**src/rtl/alu_pkg.sv**
```systemverilog
`default_nettype none
// ============================================================================
//  Module   : alu_pkg
//  Purpose  : Shared definitions for the sequential ALU. This package holds
//             the operation codes, the FSM state encodings, and the flag
//             helper functions used by seq_alu.
//  Revision : 1.0  initial release
// ============================================================================
package alu_pkg;

    // Operation codes presented on alu_op
    localparam logic [2:0] OP_ADD = 3'd0;
    localparam logic [2:0] OP_SUB = 3'd1;
    localparam logic [2:0] OP_MUL = 3'd2;
    localparam logic [2:0] OP_DIV = 3'd3;
    localparam logic [2:0] OP_AND = 3'd4;
    localparam logic [2:0] OP_OR  = 3'd5;
    localparam logic [2:0] OP_XOR = 3'd6;
    localparam logic [2:0] OP_REM = 3'd7;

    // Controller state encodings
    typedef logic [2:0] state_t;
    localparam state_t ST_IDLE = 3'd0;
    localparam state_t ST_ONE  = 3'd1;
    localparam state_t ST_PREP = 3'd2;
    localparam state_t ST_ITER = 3'd3;
    localparam state_t ST_FIX  = 3'd4;
    localparam state_t ST_DONE = 3'd5;

    // Returns 1 for the ops that can finish in a single cycle
    function automatic logic is_single_cycle(input logic [2:0] op);
        return (op == OP_ADD) || (op == OP_SUB) || (op == OP_AND) ||
               (op == OP_OR)  || (op == OP_XOR);
    endfunction

    // Signed overflow for a+b: both operands have the same sign, and the
    // result has the opposite sign
    function automatic logic add_ovf(input logic a_msb, input logic b_msb,
                                     input logic r_msb);
        return (a_msb == b_msb) && (r_msb != a_msb);
    endfunction

    // Signed overflow for a-b: the operands have different signs, and the
    // result sign differs from the sign of a
    function automatic logic sub_ovf(input logic a_msb, input logic b_msb,
                                     input logic r_msb);
        return (a_msb != b_msb) && (r_msb != a_msb);
    endfunction

endpackage
`default_nettype wire

```
**src/rtl/seq_alu_if.sv**
```systemverilog
`default_nettype none
// ============================================================================
//  Module   : seq_alu_if
//  Purpose  : Request/response bundle for seq_alu.
//             Request side : in_valid, in_ready, a, b, alu_op
//             Response side: out_valid, out_ready, result, V, C, Z, S, dz
//             master = the producer/consumer pipeline stage
//             slave  = the ALU
//  Revision : 1.0  initial release
// ============================================================================
interface seq_alu_if #(
    parameter int WIDTH = 32
);
    logic             in_valid;
    logic             in_ready;
    logic [WIDTH-1:0] a;
    logic [WIDTH-1:0] b;
    logic [2:0]       alu_op;
    logic             out_valid;
    logic             out_ready;
    logic [WIDTH-1:0] result;
    logic             V;
    logic             C;
    logic             Z;
    logic             S;
    logic             dz;

    modport master (
        output in_valid, a, b, alu_op, out_ready,
        input  in_ready, out_valid, result, V, C, Z, S, dz
    );

    modport slave (
        input  in_valid, a, b, alu_op, out_ready,
        output in_ready, out_valid, result, V, C, Z, S, dz
    );
endinterface
`default_nettype wire

```
**src/rtl/seq_muldiv_unit.sv**
```systemverilog
`default_nettype none
// ============================================================================
//  Module   : seq_muldiv_unit
//  Purpose  : Unsigned iterative engine. It runs one bit per cycle for
//             WIDTH cycles.
//             - Multiply: shift-add. hi accumulates, and lo holds the
//               multiplier and then the low product bits.
//             - Divide  : restoring division. hi holds the partial
//               remainder, and lo holds the dividend and then the quotient.
//  Ports    : clk, rst_n        clock, async active-low reset
//             start, op         load operands (op==OP_MUL selects multiply)
//             opa, opb          unsigned magnitudes (opa = multiplicand /
//                               dividend, opb = multiplier / divisor)
//             done              high during the final iteration cycle
//             prod, quot, rem   results, valid the cycle after done
//  Revision : 1.0  initial release
// ============================================================================
module seq_muldiv_unit
    import alu_pkg::*;
#(
    parameter int WIDTH = 32
) (
    input  wire logic               clk,
    input  wire logic               rst_n,
    input  wire logic               start,
    input  wire logic [2:0]         op,
    input  wire logic [WIDTH-1:0]   opa,
    input  wire logic [WIDTH-1:0]   opb,
    output logic                    done,
    output logic [2*WIDTH-1:0]      prod,
    output logic [WIDTH-1:0]        quot,
    output logic [WIDTH-1:0]        rem
);
    localparam int CW = (WIDTH > 1) ? $clog2(WIDTH) : 1;

    logic [WIDTH-1:0] r_hi;
    logic [WIDTH-1:0] r_lo;
    logic [WIDTH-1:0] r_m;
    logic [CW-1:0]    r_cnt;
    logic             r_busy;
    logic             r_div;

    logic [WIDTH:0]   w_sum;
    logic [WIDTH:0]   w_shift;
    logic [WIDTH:0]   w_trial;
    logic [WIDTH-1:0] w_hi_nxt;
    logic [WIDTH-1:0] w_lo_nxt;

    // Done is combinational, so the controller can leave ITER on the same
    // edge that retires the last bit.
    assign done = r_busy && (r_cnt == CW'(WIDTH - 1));

    always_comb begin
        w_sum    = {1'b0, r_hi} + (r_lo[0] ? {1'b0, r_m} : {(WIDTH+1){1'b0}});
        w_shift  = {r_hi, r_lo[WIDTH-1]};
        w_trial  = w_shift - {1'b0, r_m};
        w_hi_nxt = r_hi;
        w_lo_nxt = r_lo;
        if (r_div) begin
            // When the trial subtraction is non-negative, keep it and
            // shift in a quotient 1. Otherwise restore the shifted value.
            if (!w_trial[WIDTH]) begin
                w_hi_nxt = w_trial[WIDTH-1:0];
                w_lo_nxt = {r_lo[WIDTH-2:0], 1'b1};
            end else begin
                w_hi_nxt = w_shift[WIDTH-1:0];
                w_lo_nxt = {r_lo[WIDTH-2:0], 1'b0};
            end
        end else begin
            // Shift the (carry, accumulator, multiplier) chain right by one
            w_hi_nxt = w_sum[WIDTH:1];
            w_lo_nxt = {w_sum[0], r_lo[WIDTH-1:1]};
        end
    end

    always_ff @(posedge clk or negedge rst_n) begin
        if (!rst_n) begin
            r_hi   <= '0;
            r_lo   <= '0;
            r_m    <= '0;
            r_cnt  <= '0;
            r_busy <= 1'b0;
            r_div  <= 1'b0;
        end else if (start) begin
            r_hi   <= '0;
            r_lo   <= (op == OP_MUL) ? opb : opa;
            r_m    <= (op == OP_MUL) ? opa : opb;
            r_cnt  <= '0;
            r_busy <= 1'b1;
            r_div  <= (op != OP_MUL);
        end else if (r_busy) begin
            r_hi   <= w_hi_nxt;
            r_lo   <= w_lo_nxt;
            r_cnt  <= r_cnt + 1'b1;
            if (done) begin
                r_busy <= 1'b0;
            end
        end
    end

    assign prod = {r_hi, r_lo};
    assign quot = r_lo;
    assign rem  = r_hi;

endmodule
`default_nettype wire

```
**src/rtl/seq_alu.sv**
```systemverilog
`default_nettype none
// ============================================================================
//  Module   : seq_alu
//  Purpose  : Registered ALU with valid/ready handshakes on both sides.
//             - ADD/SUB/logic ops take 1 cycle when FAST_LOGIC=1.
//             - MUL/DIV/REM, and every op when FAST_LOGIC=0, run through
//               PREP / ITER(WIDTH cycles) / FIX.
//  Ports    : clk     rising-edge clock
//             rst_n   asynchronous active-low reset
//             bus     seq_alu_if.slave
//                     (in_valid/in_ready/a/b/alu_op,
//                      out_valid/out_ready/result/V/C/Z/S/dz)
//  Revision : 1.0  initial release
// ============================================================================
module seq_alu
    import alu_pkg::*;
#(
    parameter int WIDTH      = 32,
    parameter int FAST_LOGIC = 1
) (
    input  wire logic  clk,
    input  wire logic  rst_n,
    seq_alu_if.slave   bus
);
    localparam logic [WIDTH-1:0] c_min  = {1'b1, {(WIDTH-1){1'b0}}};
    localparam logic [WIDTH-1:0] c_ones = {WIDTH{1'b1}};

    state_t           r_state;
    state_t           w_next;
    logic             r_in_ready;
    logic [WIDTH-1:0] r_a;
    logic [WIDTH-1:0] r_b;
    logic [2:0]       r_op;
    logic [WIDTH-1:0] r_result;
    logic             r_v, r_c, r_z, r_s, r_dz;

    logic             w_accept;
    logic             w_fast_op;
    logic             w_start;
    logic             w_load;
    logic             w_out_valid;

    logic             w_eng_done;
    logic [2*WIDTH-1:0] w_prod;
    logic [WIDTH-1:0] w_quot;
    logic [WIDTH-1:0] w_rem;

    logic [WIDTH-1:0] w_abs_a;
    logic [WIDTH-1:0] w_abs_b;
    logic             w_neg_q;
    logic [2*WIDTH-1:0] w_prod_s;
    logic [WIDTH:0]   w_hi_ext;
    logic [WIDTH-1:0] w_quot_s;
    logic [WIDTH-1:0] w_rem_s;

    logic [WIDTH-1:0] w_res;
    logic             w_v, w_c, w_dz;

    assign w_accept  = bus.in_valid && r_in_ready && (r_state == ST_IDLE);
    assign w_fast_op = (FAST_LOGIC != 0) && is_single_cycle(bus.alu_op);

    // ------------------------------------------------------------------
    // State register. in_ready is registered, so it stays low during
    // reset and rises on the first edge after release.
    // ------------------------------------------------------------------
    always_ff @(posedge clk or negedge rst_n) begin
        if (!rst_n) begin
            r_state    <= ST_IDLE;
            r_in_ready <= 1'b0;
        end else begin
            r_state    <= w_next;
            r_in_ready <= (w_next == ST_IDLE);
        end
    end

    // Next-state logic
    always_comb begin
        w_next = r_state;
        case (r_state)
            ST_IDLE: if (w_accept) w_next = w_fast_op ? ST_ONE : ST_PREP;
            ST_ONE:  w_next = ST_DONE;
            ST_PREP: w_next = ST_ITER;
            ST_ITER: if (w_eng_done) w_next = ST_FIX;
            ST_FIX:  w_next = ST_DONE;
            ST_DONE: if (bus.out_ready) w_next = ST_IDLE;
            default: w_next = ST_IDLE;
        endcase
    end

    // Output / control decode
    always_comb begin
        w_start     = (r_state == ST_PREP);
        w_load      = (r_state == ST_ONE) || (r_state == ST_FIX);
        w_out_valid = (r_state == ST_DONE);
    end

    // ------------------------------------------------------------------
    // Magnitudes feed the engine. The sign is taken back from the
    // captured operands in FIX. |MIN| is exactly representable as an
    // unsigned WIDTH-bit value.
    // ------------------------------------------------------------------
    assign w_abs_a = r_a[WIDTH-1] ? (~r_a + 1'b1) : r_a;
    assign w_abs_b = r_b[WIDTH-1] ? (~r_b + 1'b1) : r_b;

    seq_muldiv_unit #(.WIDTH(WIDTH)) u_muldiv (
        .clk   (clk),
        .rst_n (rst_n),
        .start (w_start),
        .op    (r_op),
        .opa   (w_abs_a),
        .opb   (w_abs_b),
        .done  (w_eng_done),
        .prod  (w_prod),
        .quot  (w_quot),
        .rem   (w_rem)
    );

    assign w_neg_q  = r_a[WIDTH-1] ^ r_b[WIDTH-1];
    assign w_prod_s = w_neg_q ? (~w_prod + 1'b1) : w_prod;
    assign w_quot_s = w_neg_q ? (~w_quot + 1'b1) : w_quot;
    assign w_rem_s  = r_a[WIDTH-1] ? (~w_rem + 1'b1) : w_rem;
    // The product fits in WIDTH bits iff its top WIDTH+1 bits are all equal
    assign w_hi_ext = w_prod_s[2*WIDTH-1:WIDTH-1];

    // Result and V/C/dz for the captured op. Engine outputs are only
    // meaningful in FIX, which is the only time they are loaded.
    always_comb begin
        w_res = '0;
        w_v   = 1'b0;
        w_c   = 1'b0;
        w_dz  = 1'b0;
        case (r_op)
            OP_ADD: begin
                {w_c, w_res} = {1'b0, r_a} + {1'b0, r_b};
                w_v = add_ovf(r_a[WIDTH-1], r_b[WIDTH-1], w_res[WIDTH-1]);
            end
            OP_SUB: begin
                w_res = r_a - r_b;
                w_c   = (r_a < r_b);
                w_v   = sub_ovf(r_a[WIDTH-1], r_b[WIDTH-1], w_res[WIDTH-1]);
            end
            OP_AND: w_res = r_a & r_b;
            OP_OR:  w_res = r_a | r_b;
            OP_XOR: w_res = r_a ^ r_b;
            OP_MUL: begin
                w_res = w_prod_s[WIDTH-1:0];
                w_v   = !((&w_hi_ext) || !(|w_hi_ext));
            end
            OP_DIV: begin
                if (r_b == '0) begin
                    w_res = c_ones;
                    w_dz  = 1'b1;
                end else begin
                    // MIN / -1 negates 2^(WIDTH-1) back to MIN, so only V
                    // needs special handling.
                    w_res = w_quot_s;
                    w_v   = (r_a == c_min) && (r_b == c_ones);
                end
            end
            OP_REM: begin
                if (r_b == '0) begin
                    w_res = r_a;
                    w_dz  = 1'b1;
                end else begin
                    w_res = w_rem_s;
                end
            end
            default: w_res = '0;
        endcase
    end

    // ------------------------------------------------------------------
    // Operand capture and the result/flag registers. These registers
    // hold their values while waiting for out_ready.
    // ------------------------------------------------------------------
    always_ff @(posedge clk or negedge rst_n) begin
        if (!rst_n) begin
            r_a      <= '0;
            r_b      <= '0;
            r_op     <= OP_ADD;
            r_result <= '0;
            r_v      <= 1'b0;
            r_c      <= 1'b0;
            r_z      <= 1'b0;
            r_s      <= 1'b0;
            r_dz     <= 1'b0;
        end else begin
            if (w_accept) begin
                r_a  <= bus.a;
                r_b  <= bus.b;
                r_op <= bus.alu_op;
            end
            if (w_load) begin
                r_result <= w_res;
                r_v      <= w_v;
                r_c      <= w_c;
                r_z      <= (w_res == '0);
                r_s      <= w_res[WIDTH-1];
                r_dz     <= w_dz;
            end
        end
    end

    assign bus.in_ready  = r_in_ready;
    assign bus.out_valid = w_out_valid;
    assign bus.result    = r_result;
    assign bus.V         = r_v;
    assign bus.C         = r_c;
    assign bus.Z         = r_z;
    assign bus.S         = r_s;
    assign bus.dz        = r_dz;

endmodule
`default_nettype wire
```
**src/flat_wrapper.sv**
```systemverilog
// flat-port wrapper written by rule: the top's interface ports become plain ports
module seq_alu_flat import alu_pkg::*;
#(
    parameter int WIDTH      = 32,
    parameter int FAST_LOGIC = 1
)
  (clk, rst_n, bus_in_valid, bus_a, bus_b, bus_alu_op, bus_out_ready, bus_in_ready, bus_out_valid, bus_result, bus_V, bus_C, bus_Z, bus_S, bus_dz);
  seq_alu_if #(.WIDTH(WIDTH)) bus_i ();
  input  wire logic clk;
  input  wire logic rst_n;
  input wire logic [$bits(bus_i.in_valid)-1:0] bus_in_valid;
  input wire logic [$bits(bus_i.a)-1:0] bus_a;
  input wire logic [$bits(bus_i.b)-1:0] bus_b;
  input wire logic [$bits(bus_i.alu_op)-1:0] bus_alu_op;
  input wire logic [$bits(bus_i.out_ready)-1:0] bus_out_ready;
  output wire logic [$bits(bus_i.in_ready)-1:0] bus_in_ready;
  output wire logic [$bits(bus_i.out_valid)-1:0] bus_out_valid;
  output wire logic [$bits(bus_i.result)-1:0] bus_result;
  output wire logic [$bits(bus_i.V)-1:0] bus_V;
  output wire logic [$bits(bus_i.C)-1:0] bus_C;
  output wire logic [$bits(bus_i.Z)-1:0] bus_Z;
  output wire logic [$bits(bus_i.S)-1:0] bus_S;
  output wire logic [$bits(bus_i.dz)-1:0] bus_dz;
  assign bus_i.in_valid = bus_in_valid;
  assign bus_i.a = bus_a;
  assign bus_i.b = bus_b;
  assign bus_i.alu_op = bus_alu_op;
  assign bus_i.out_ready = bus_out_ready;
  assign bus_in_ready = bus_i.in_ready;
  assign bus_out_valid = bus_i.out_valid;
  assign bus_result = bus_i.result;
  assign bus_V = bus_i.V;
  assign bus_C = bus_i.C;
  assign bus_Z = bus_i.Z;
  assign bus_S = bus_i.S;
  assign bus_dz = bus_i.dz;
  seq_alu #(.WIDTH(WIDTH), .FAST_LOGIC(FAST_LOGIC)) u_core (.clk(clk), .rst_n(rst_n), .bus(bus_i));
endmodule
```
**config.mk**
```make
export PLATFORM = ihp-sg13g2
export DESIGN_NAME = seq_alu_flat
export DESIGN_NICKNAME = d
export VERILOG_FILES = /design/src/rtl/alu_pkg.sv /design/src/rtl/seq_alu_if.sv /design/src/rtl/seq_muldiv_unit.sv /design/src/rtl/seq_alu.sv /design/src/flat_wrapper.sv
export SDC_FILE = /design/constraint.sdc
export NUM_CORES = 1
export LEC_CHECK = 0
export BUFFER_PORTS_ARGS = -buffer_cell sg13g2_buf_2
export CORE_MARGIN = 18
export CORE_UTILIZATION = 45
export CTS_BUF_LIST = sg13g2_buf_4
export DETAILED_ROUTE_END_ITERATION = 8
export GPL_ROUTABILITY_DRIVEN = 0
export PLACE_DENSITY = 0.71
export RECOVER_POWER = 25
export SLEW_MARGIN = 10
export SYNTH_ARGS = -nofsm -noshare
export SYNTH_HDL_FRONTEND = slang
export SYNTH_SLANG_ARGS = --single-unit
export TNS_END_PERCENT = 50
```
**constraint.sdc**
```tcl
create_clock -name clk -period 8.5 [get_ports clk]
set_input_delay 0.425 -clock clk [delete_from_list [all_inputs] [get_ports clk]]
set_output_delay 0.425 -clock clk [all_outputs]
set_load 0.02 [all_outputs]
```
==> results of run 1 <==
[cells in the final DEF, fill, tap and decap left out]
| cell | instances |
|---|---|
| a21o_1 | 70 |
| a21oi_1 | 321 |
| a21oi_2 | 2 |
| a221oi_1 | 79 |
| a22oi_1 | 85 |
| and2_1 | 65 |
| and3_1 | 26 |
| and4_1 | 22 |
| buf_1 | 405 |
| buf_2 | 97 |
| buf_4 | 49 |
| dfrbpq_1 | 210 |
| inv_1 | 141 |
| inv_2 | 7 |
| inv_4 | 2 |
| mux2_1 | 63 |
| mux4_1 | 1 |
| nand2_1 | 454 |
| nand2_2 | 3 |
| nand2b_1 | 79 |
| nand3_1 | 131 |
| nand3b_1 | 27 |
| nand4_1 | 61 |
| nor2_1 | 320 |
| nor2b_1 | 50 |
| nor3_1 | 101 |
| nor3_2 | 6 |
| nor4_1 | 63 |
| nor4_2 | 6 |
| o21ai_1 | 466 |
| or2_1 | 46 |
| or3_1 | 24 |
| or4_1 | 15 |
| xnor2_1 | 229 |
| xor2_1 | 61 |
[cell families after synthesis]
kind of cell              after synthesis
xor gates and xnor gates              290
buffers and inverters                 622
and+or+nand+nor                      1499
DFF                                   210
muxes                                  64
AOI/OAI and AO/OA                    1023
[flip-flops by register name (all words and copies together) (netlist names), 3 cells and up]
signal                 count
u_core.r_a                32
u_core.u_muldiv.rem       32
u_core.r_b                32
u_core.r_op                3
u_core.r_state             3
u_core.u_muldiv.r_m       32
u_core.u_muldiv.quot      32
u_core.u_muldiv.r_cnt      5
u_core.bus.result         31
[routing by layer]
| layer | up-vias | GRT usage (%) | part of all wire (%) |
|---|---|---|---|
| Metal3 | 1334 | 19.1 | 45 |
| Metal1 | 12900 | - | - |
| Metal2 | 12200 | 28.0 | 45 |
| Metal4 | 28 | 1.06 | 9.7 |
| Metal5 | - | 0 | 0.13 |
[cells in the mapped netlist (all sizes together)]
cell type / number / share of area, %
or2: 46 / 0.96
a22oi: 85 / 2.1
nand3b: 27 / 0.79
nor4: 69 / 1.9
inv: 131 / 1.6
nor2b: 50 / 1.0
a21o: 70 / 2.0
o21ai: 466 / 9.7
or3: 24 / 0.70
mux2: 63 / 2.6
mux4: 1 / 0.087
nand2: 457 / 7.6
nor3: 107 / 2.3
or4: 15 / 0.50
and3: 26 / 0.76
and2: 65 / 1.4
a221oi: 79 / 2.6
and4: 22 / 0.73
xor2: 61 / 2.0
nand3: 131 / 2.7
nor2: 320 / 5.3
xnor2: 229 / 7.6
nand2b: 79 / 1.6
dfrbpq: 210 / 24
buf: 491 / 9.2
a21oi: 323 / 6.8
nand4: 61 / 1.5
[area by class of cell]
| cell class | count | area [sq um] |
|---|---|---|
| Clock buffer | 49 | 711 |
| Clock inverter | 19 | 122 |
| Fill cell | 6111 | 52100 |
| Inverter | 131 | 719 |
| Multi-Input combinational cell | 2876 | 28500 |
| Sequential cell | 210 | 10300 |
| Timing Repair Buffer | 502 | 3820 |
[metrics by stage]
step                      cells  instance area [sq um]  hold slack (ns)
final                      3787                  44200            0.153
after global routing       3787                  44200           0.0870
after CTS                  3787                  44200            0.111
after detailed placement   3719                  43400            0.289
after global placement     3719                  43400            0.280
after floorplan            3708                  43600            0.308
[critical path, delay by kind of cell (launching register included)]
family                 cells  cell delay (ns)
AND/OR/NAND/NOR           10             1.89
AO/OA/AOI/OAI              6             1.12
buffers and inverters      4             0.77
flip-flops                 1             0.26
[how the worst max path moves through the flow]
stage                              end
6_report        u_core.u_muldiv.rem[5]
3_5_place_dp    u_core.u_muldiv.rem[5]
3_3_place_gp              u_core.bus.Z
5_1_grt         u_core.u_muldiv.rem[5]
2_1_floorplan  u_core.u_muldiv.rem[24]
4_1_cts         u_core.u_muldiv.rem[5]
==> results.tsv, run 1 <==
metric	value	unit
run status	complete, no violations	
vias in the first global route	25000	
ant diodes	0	
max-fanout violation count	0	
HP Class	primary input to flip-flop	
CTS tree	built	
Die Y	347	microns
I/O pin count	110	
Yosys cell types	35	
worst hold stages	3	
Hold Path Origin	bus_b[22]	
Area Overhead vs Synth	1.47	%
final wirelength	112	mm
Net count, final	3837	
total CTS buffers	45	
Syn Inst Count	3708	
max-cap violations	0	
Crit path largest cell delay	0.30	ns
mux contribution to synthesized area	2.71	%
RSZ-0062 raised after global routing	false	
largest family of logic cells by synthesized area	simple AND/OR/NAND/NOR gates	
Core Footprint	96300	sq um
Util after Layout	45.9	%
CTS Root Cell	buf_4	
number of I/O port buffers	109	
FF-to-FF setup slack	4.32	ns
tap cells	0	
share of cells above drive strength 1	4.54	%
Metal4 wire length	10.9	mm
router iterations before antenna repair	5	
mapped cell area	43600	sq um
Arr. time, crit path	4.49	ns
final setup TNS	0	ns
Worst-Margin Slew	0.797	ns
Reg clk slew, reported paths	0.05	ns
RR Endpoint	u_core.u_muldiv.rem[5]	
Iter 0 DRT Violations	2175	
routed via count	26500	
hpwl dp	92.7	mm
postcts setup bufs	0	
All-Layer GR Usage	11.8	%
drc violations	0	
CTS max path bufs	3	
post_cts resized	0	
Worst Hold End	u_core.r_b[22]	
first-pass GRT wire length	170	mm
slew margin rel.	68.2	%
Tcrit/Tclk final	49.2	%
shortest period the worst path allows	4.18	ns
die area	121000	sq um
max-slew violation count	0	
mean post-synth cell area	11.7	sq um
Metal2 WL	50.2	mm
total congestion overflow	0	
Yosys reg bits	210	
worst setup margin	4.32	ns
CP required	8.81	ns
largest net degree at the start of global routing	9	
initial antenna violation count	1	
Die X	347	microns
register area share after synthesis	23.6	%
number of cells on the worst reg-to-reg path	20	
Critical Path End Type	flip-flop	
Crit Reg-Reg Startpoint	u_core.u_muldiv.quot[31]	
clock skew	0.0338	ns
Critical-path top delay cell	nand4_1	
Site Rows	82	
clock latency on the worst-skew pair	0.43	ns
CP max FO	8	
Fmax	239	MHz
initial core utilization	45.3	%
Syn Nets	3779	
final setup fails	0	
Hold-fix buffers, CTS	0	
Top cell by count, worst path	buf_1	
Setup CP Type	flip-flop to flip-flop	
crit path from	u_core.u_muldiv.quot[31]	
critical path, cell by cell	nand2b_1 -> o21ai_1 -> a21oi_1 -> nand4_1 -> nand4_1 -> and2_1 -> o21ai_1 -> nand4_1 -> a21o_1 -> a221oi_1 -> nor4_1 -> or4_1 -> nor3_2 -> buf_1 -> buf_1 -> buf_1 -> buf_1 -> and4_1 -> nor4_1 -> a21o_1	
Metal3 wire len	50.9	mm
post-synthesis simple-gate area fraction	29.9	%
post-synthesis compound-gate area fraction	23.2	%
routed len/inst	29.6	microns
CTS sink cnt	210	
yosys warns	1	
Worst setup SP type	flip-flop	
xor-xnor portion of the synthesized cell area	9.66	%
Final Hold Viols	0	
worst slack, placed	4.42	ns
DRT antenna net count	0	
CTS H-tree depth	3	
Avg Vias per Cell	7.00	
Power of run 1 is left out: the tool's default activity adds up to more than one toggle a clock period on the data nets, which glitch-free logic cannot reach.
==> run 2, diff against run 1 <==
Settings changed: PLACE_DENSITY 0.71 to 0.74.
Clock period 8.5 ns to 3.63 ns, I/O delays scaled along.
==> run 2 against run 1 <==
Count of clock-buffer cells in the layout unchanged. Flip-flop and latch count unchanged. Setup slack got worse by 4.2 ns. Highest routed layer unchanged. Routed wire length increased by 3.0%. Critical path depth decreased by 3. Sequential share of layout area decreased by 0.81 points. Cell count increased by 3.1%. Clock skew increased by 0.0011 ns. Utilization increased by 1.7 points.
==> results.tsv, run 2 (same netlist as run 1, synthesis figures left out) <==
metric	value	unit	change
final wirelength	116	mm	was 112 mm
total congestion overflow	0		unchanged
crit path from	u_core.r_b[0]		was u_core.u_muldiv.quot[31]
clock latency on the worst-skew pair	0.43	ns	about the same
FF-to-FF setup slack	0.15	ns	was 4.32 ns
final setup TNS	0	ns	unchanged
vias in the first global route	25300		was 25000
routed via count	27300		was 26500
hpwl dp	93.0	mm	was 92.7 mm
Worst Hold End	u_core.r_state[2]		was u_core.r_b[22]
Final Hold Viols	0		unchanged
initial antenna violation count	0		was 1
worst hold stages	3		unchanged
Hold WS	0.0456	ns	was 0.153 ns
largest net degree at the start of global routing	9		unchanged
CTS H-tree depth	3		unchanged
clock skew	0.0349	ns	was 0.0338 ns
shortest period the worst path allows	3.48	ns	was 4.18 ns
routed len/inst	29.6	microns	about the same
Net count, final	3954		was 3837
CTS tree	built		unchanged
Non-Filler Instances	3905		was 3787
Arr. time, crit path	3.79	ns	was 4.49 ns
worst vdd rail ir drop	0.00978	V	
number of I/O port buffers	109		unchanged
RR Endpoint	u_core.bus.Z		was u_core.u_muldiv.rem[5]
Worst setup SP type	flip-flop		unchanged
Worst-Margin Slew	0.595	ns	was 0.797 ns
CP max FO	8		unchanged
slew margin rel.	76.3	%	was 68.2%
Crit Reg-Reg Startpoint	u_core.r_b[0]		was u_core.u_muldiv.quot[31]
most common cell after layout, fill and taps aside	o21ai_1		unchanged
total power	0.0205	W	
run status	complete, no violations		unchanged
number of cells on the worst reg-to-reg path	17		was 20
Reg clk slew, reported paths	0.07	ns	was 0.05 ns
ant diodes	0		unchanged
Avg Vias per Cell	6.98		was 7.00
max-slew violation count	0		unchanged
commonest cells after routing, fill and taps aside	466 x o21ai_1, 454 x nand2_1, 429 x buf_1		was 466 x o21ai_1, 454 x nand2_1, 405 x buf_1
Site Rows	82		unchanged
pwr/cell area	448	nW/um^2	
RSZ-0062 raised after global routing	true		was false
Setup CP Type	flip-flop to flip-flop		unchanged
tap cells	0		unchanged
I/O pin count	110		unchanged
die area	121000	sq um	unchanged
CTS Root Cell	buf_4		unchanged
initial core utilization	45.3	%	unchanged
HP Class	primary input to flip-flop		unchanged
final setup fails	0		unchanged
CTS max path bufs	3		unchanged
Placed Cells	3761		was 3719
Critical Path End Type	flip-flop		unchanged
Design Area, Final	45800	sq um	was 44200 sq um
Fmax	287	MHz	was 239 MHz
Hold Path Origin	bus_out_ready		was bus_b[22]
CTS sink cnt	210		unchanged
Core Footprint	96300	sq um	unchanged
placed inst area	43800	sq um	was 43400 sq um
first-pass GRT wire length	175	mm	was 170 mm
max-fanout violation count	0		unchanged
Die X	347	microns	unchanged
Tcrit/Tclk final	95.9	%	was 49.2%
DRT antenna net count	0		unchanged
Die Y	347	microns	unchanged
All-Layer GR Usage	12.1	%	was 11.8%
CP required	3.93	ns	was 8.81 ns
Area Overhead vs Synth	5.12	%	was 1.47%
share of cells above drive strength 1	5.15	%	was 4.54%
router iterations before antenna repair	5		unchanged
Pleak	3320	nW	
Iter 0 DRT Violations	2393		was 2175
total CTS buffers	45		unchanged
drc violations	0		unchanged
max-cap violations	0		unchanged
## run 2: cell types whose count changed in the layout (fill, tap and decap cells not counted), sizes merged
cell | before | now
buf | 551 | 601
inv | 150 | 151
dlygate4sd3 | 0 | 67
## run 2: metal layers
metal | vias to the layer above | GRT usage (%) | routed length, microns
Metal1 | 13200 | - | -
Metal2 | 12600 | 29.5 | 52500
Metal3 | 1481 | 18.9 | 51000
Metal4 | 24 | 1.23 | 11800
Metal5 | - | 0.0534 | 233
## run 2: worst max path at each step
| stage | cells after the start | slack [ns] | to |
|---|---|---|---|
| after floorplan | 24 | 0.88 | u_core.u_muldiv.rem[24] |
| after detailed placement | 15 | 0.18 | u_core.bus.Z |
| final | 17 | 0.15 | u_core.bus.Z |
| after CTS | 15 | 0.17 | u_core.bus.Z |
| after global placement | 15 | 0.26 | u_core.bus.Z |
| after global routing | 17 | -0.07 | u_core.bus.Z |
## run 2: layout make-up
cell class	count	area (sq um)
clock buffers	49	711
clock inverters	20	127
fillers	6015	50500
inverters	131	719
multi-input cells	2876	28600
flip-flops and latches	210	10300
repair buffers	619	5400
## run 2: where the power goes
| part | internal, W | switching (W) |
|---|---|---|
| logic | 0.00514 | 0.00868 |
| registers | 0.00465 | 0.000885 |
| clock network | 0.000518 | 0.000639 |
## run 2: stage by stage
| step | util [%] | setup slack, ns |
|---|---|---|
| floorplan | - | 0.884 |
| global route | 47.6 | -0.0749 |
| global placement | 45.5 | 0.259 |
| finish | 47.6 | 0.149 |
| CTS | 47.5 | 0.174 |
| detailed placement | 45.5 | 0.178 |
## run 2: worst max-delay path: stages, from the launching register on
cell and delay [ns]:
dfrbpq_1 0.21, buf_1 0.16, inv_1 0.19, o21ai_1 0.17, nand3_1 0.21, a221oi_1 0.34
a221oi_1 0.12, nor2_1 0.10, xnor2_1 0.10, a221oi_1 0.18, o21ai_1 0.14, nor4_1 0.28
nand4_1 0.24, nor3_1 0.25, nand4_1 0.17, nor4_1 0.18, nand3_1 0.19, o21ai_1 0.11
## run 2: what timing repair did
action,in CTS,in global routing
endpoints found under the setup margin,0,12
hold buffers,67,0
gates resized for setup,0,1
setup buffers,0,8
endpoints found under the hold margin,67,0
(Power assumes the default switching activity.)
==> run 3, diff against run 2 <==
Settings changed: PLACE_DENSITY 0.74 to 0.73, SYNTH_HIERARCHICAL from default to 1.
==> run 3 against run 2 <==
Cell area grew 4.9%. Hold slack gained 0.018 ns. Via count grew 3.5%. Utilization is essentially flat. Clock skew shrank 0.0095 ns. Maximum frequency grew 1.1%. Synthesized cell count grew 4.5%. Non-clock buffer count grew 53. Critical endpoint is now u_core/bus.Z.
==> results.tsv, run 3 <==
metric	value	unit	change
run status	complete, no violations		unchanged
ant diodes	0		unchanged
Fmax	291	MHz	was 287 MHz
max-cap violations	0		unchanged
CP max FO	8		unchanged
CTS sink cnt	210		unchanged
Syn Nets	3946		was 3779
Worst setup SP type	flip-flop		unchanged
share of the synthesized area in the top cell type	22.5	%	was 23.6%
initial core utilization	45.3	%	about the same
Worst-Margin Slew	0.760	ns	was 0.595 ns
Hold Path Origin	bus_out_ready		unchanged
drc violations	0		unchanged
total congestion overflow	0		unchanged
most frequent cell after synthesis	o21ai_1		unchanged
tap cells	0		unchanged
Area Overhead vs Synth	4.97	%	was 5.12%
Core Footprint	101000	sq um	was 96300 sq um
clock skew	0.0254	ns	was 0.0349 ns
router iterations before antenna repair	5		unchanged
Die Y	355	microns	was 347 microns
mapped cell area	45800	sq um	was 43600 sq um
Commonest cells post-synth	510 x o21ai_1, 478 x nand2_1, 397 x buf_1		was 466 x o21ai_1, 454 x nand2_1, 388 x buf_1
Syn Inst Count	3875		was 3708
Critical-path top delay cell	dfrbpq_1		was a221oi_1
Tcrit/Tclk final	94.8	%	was 95.9%
initial antenna violation count	0		unchanged
shortest period the worst path allows	3.44	ns	was 3.48 ns
final setup fails	0		unchanged
slew margin rel.	69.7	%	was 76.3%
register area share after synthesis	22.5	%	was 23.6%
vias in the first global route	26600		was 25300
GRT Metal2 Usage	27.6	%	was 29.5%
die area	126000	sq um	was 121000 sq um
CP required	3.94	ns	was 3.93 ns
GR Util Metal4	0.423	%	was 1.23%
Net count, final	4146		was 3954
final wirelength	119	mm	was 116 mm
total CTS buffers	46		was 45
critical path, cell by cell	buf_1 -> nor2b_1 -> nor2_1 -> or3_1 -> nor4_1 -> a221oi_1 -> buf_2 -> or4_1 -> a21oi_1 -> o21ai_1 -> a21oi_1 -> mux2_1 -> nor4_1 -> nand4_1 -> nor4_2 -> nand3_1 -> nor4_2 -> a21o_1		was buf_1 -> inv_1 -> o21ai_1 -> nand3_1 -> a221oi_1 -> a221oi_1 -> nor2_1 -> xnor2_1 -> a221oi_1 -> o21ai_1 -> nor4_1 -> nand4_1 -> nor3_1 -> nand4_1 -> nor4_1 -> nand3_1 -> o21ai_1
Iter 0 DRT Violations	2380		was 2393
Reg clk slew, reported paths	0.05	ns	was 0.07 ns
Metal3 GRT Util	20.4	%	was 18.9%
main area contributors after synthesis	dfrbpq_1 22%, o21ai_1 10%, nand2_1 7.6%		was dfrbpq_1 24%, o21ai_1 9.7%, xnor2_1 7.6%
mean post-synth cell area	11.8	sq um	was 11.7 sq um
Hold WS	0.0640	ns	was 0.0456 ns
I/O pin count	110		unchanged
ys flop type	dfrbpq_1		unchanged
CTS tree	built		unchanged
routed via count	28200		was 27300
Layout fillers	6324		was 6015
yosys warns	5		was 1
CTS H-tree depth	3		unchanged
Die X	355	microns	was 347 microns
DRT antenna net count	0		unchanged
largest net degree at the start of global routing	9		unchanged
first-pass GRT wire length	181	mm	was 175 mm
Avg Vias per Cell	6.89		was 6.98
max-slew violation count	0		unchanged
max-fanout violation count	0		unchanged
Final Hold Viols	0		unchanged
number of I/O port buffers	109		unchanged
CTS Root Cell	buf_4		unchanged
Yosys reg bits	210		unchanged
Critical Path End Type	flip-flop		unchanged
Site Rows	84		was 82
HP Class	primary input to flip-flop		unchanged
Arr. time, crit path	3.75	ns	was 3.79 ns
hpwl dp	97.3	mm	was 93.0 mm
most common cell after layout, fill and taps aside	o21ai_1		unchanged
CTS max path bufs	3		unchanged
Setup CP Type	flip-flop to flip-flop		unchanged
share of cells above drive strength 1	5.34	%	was 5.15%
GR peak layer	Metal2		unchanged
commonest cells after routing, fill and taps aside	510 x o21ai_1, 482 x buf_1, 478 x nand2_1		was 466 x o21ai_1, 454 x nand2_1, 429 x buf_1
Crit Reg-Reg Startpoint	u_core/r_b[14]		was u_core.r_b[0]
clock latency on the worst-skew pair	0.44	ns	was 0.43 ns
All-Layer GR Usage	12.0	%	was 12.1%
final setup TNS	0	ns	unchanged
crit path from	u_core/r_b[14]		was u_core.r_b[0]
routed len/inst	29.1	microns	was 29.6 microns
Yosys cell types	39		was 35
Crit path largest cell delay	0.29	ns	was 0.34 ns
cell taking the most area after synthesis	dfrbpq_1		unchanged
==> run 3: changes by cell type after synthesis, sizes merged, moves of 24 or more <==
cell,previous run,this run
o21ai,466,510
a21oi,323,271
nor2b,50,81
buf,491,518
xor2,61,85
mux2,63,107
==> run 3: critical path, delay by kind of cell, from the launching register on <==
kind / cells / cell delay, ns
simple gates: 10 / 1.96
buf+inv: 2 / 0.30
mux: 1 / 0.17
compound gates: 5 / 0.62
flops: 1 / 0.29
==> run 3: cells by family after synthesis <==
group | count (synthesis) | synth area share, %
multiplexers | 107 | 4.24
buffers and inverters | 643 | 11.0
XOR/XNOR | 312 | 9.90
flip-flops | 210 | 22.5
AO/OA/AOI/OAI | 1011 | 22.0
AND/OR/NAND/NOR | 1592 | 30.3
==> run 3: area by class of cell <==
cell class	instances	area, sq um	share of cell area [%]
inverters	123	670	1.39
repair buffers	672	5720	11.9
clock buffers	49	711	1.48
flip-flops and latches	210	10300	21.4
clock inverters	23	142	0.295
multi-input cells	3022	30500	63.5
==> run 3: timing repair <==
item                                    4_1_cts  5_1_grt
endpoints found under the setup margin        0        6
hold buffers                                 67        0
setup buffers                                 0       16
endpoints found under the hold margin        69        0
resized for setup                             0        9
==> run 3: worst paths after layout <==
path / endpoint / slack (ns) / depth (start not counted)
worst max-delay path: u_core/bus.Z / 0.19 / 18
worst min-delay path: u_core/r_state[2] / 0.06 / 4
worst max register to register: u_core/bus.Z / 0.19 / 18
worst min register to register: u_core/bus.result[5] / 0.30 / 2
max in group asynchronous: u_core/u_muldiv/rem[31] / 2.40 / 5
min in group asynchronous: u_core/u_muldiv/rem[1] / 0.20 / 1
==> run 3: per-layer routing <==
layer / wire, microns / up-vias / part of all wire [%]
Metal1: - / 13800 / -
Metal2: 54100 / 13000 / 45
Metal3: 55700 / 1377 / 47
Metal4: 8680 / 77 / 7.3
Metal5: 900 / - / 0.75
==> run 3: through the flow <==
stage          utilization, %  instances  setup slack [ns]  area [sq um]
6_report                 47.5       4099             0.188         48000
5_1_grt                  47.5       4099           -0.0198         48000
4_1_cts                  47.3       4083            0.0573         47800
3_5_place_dp             45.4       3944            0.0600         45900
3_3_place_gp             45.4       3944             0.120         45900
2_1_floorplan               -       3875             0.852         45800
Power of run 3 is left out for the same reason.
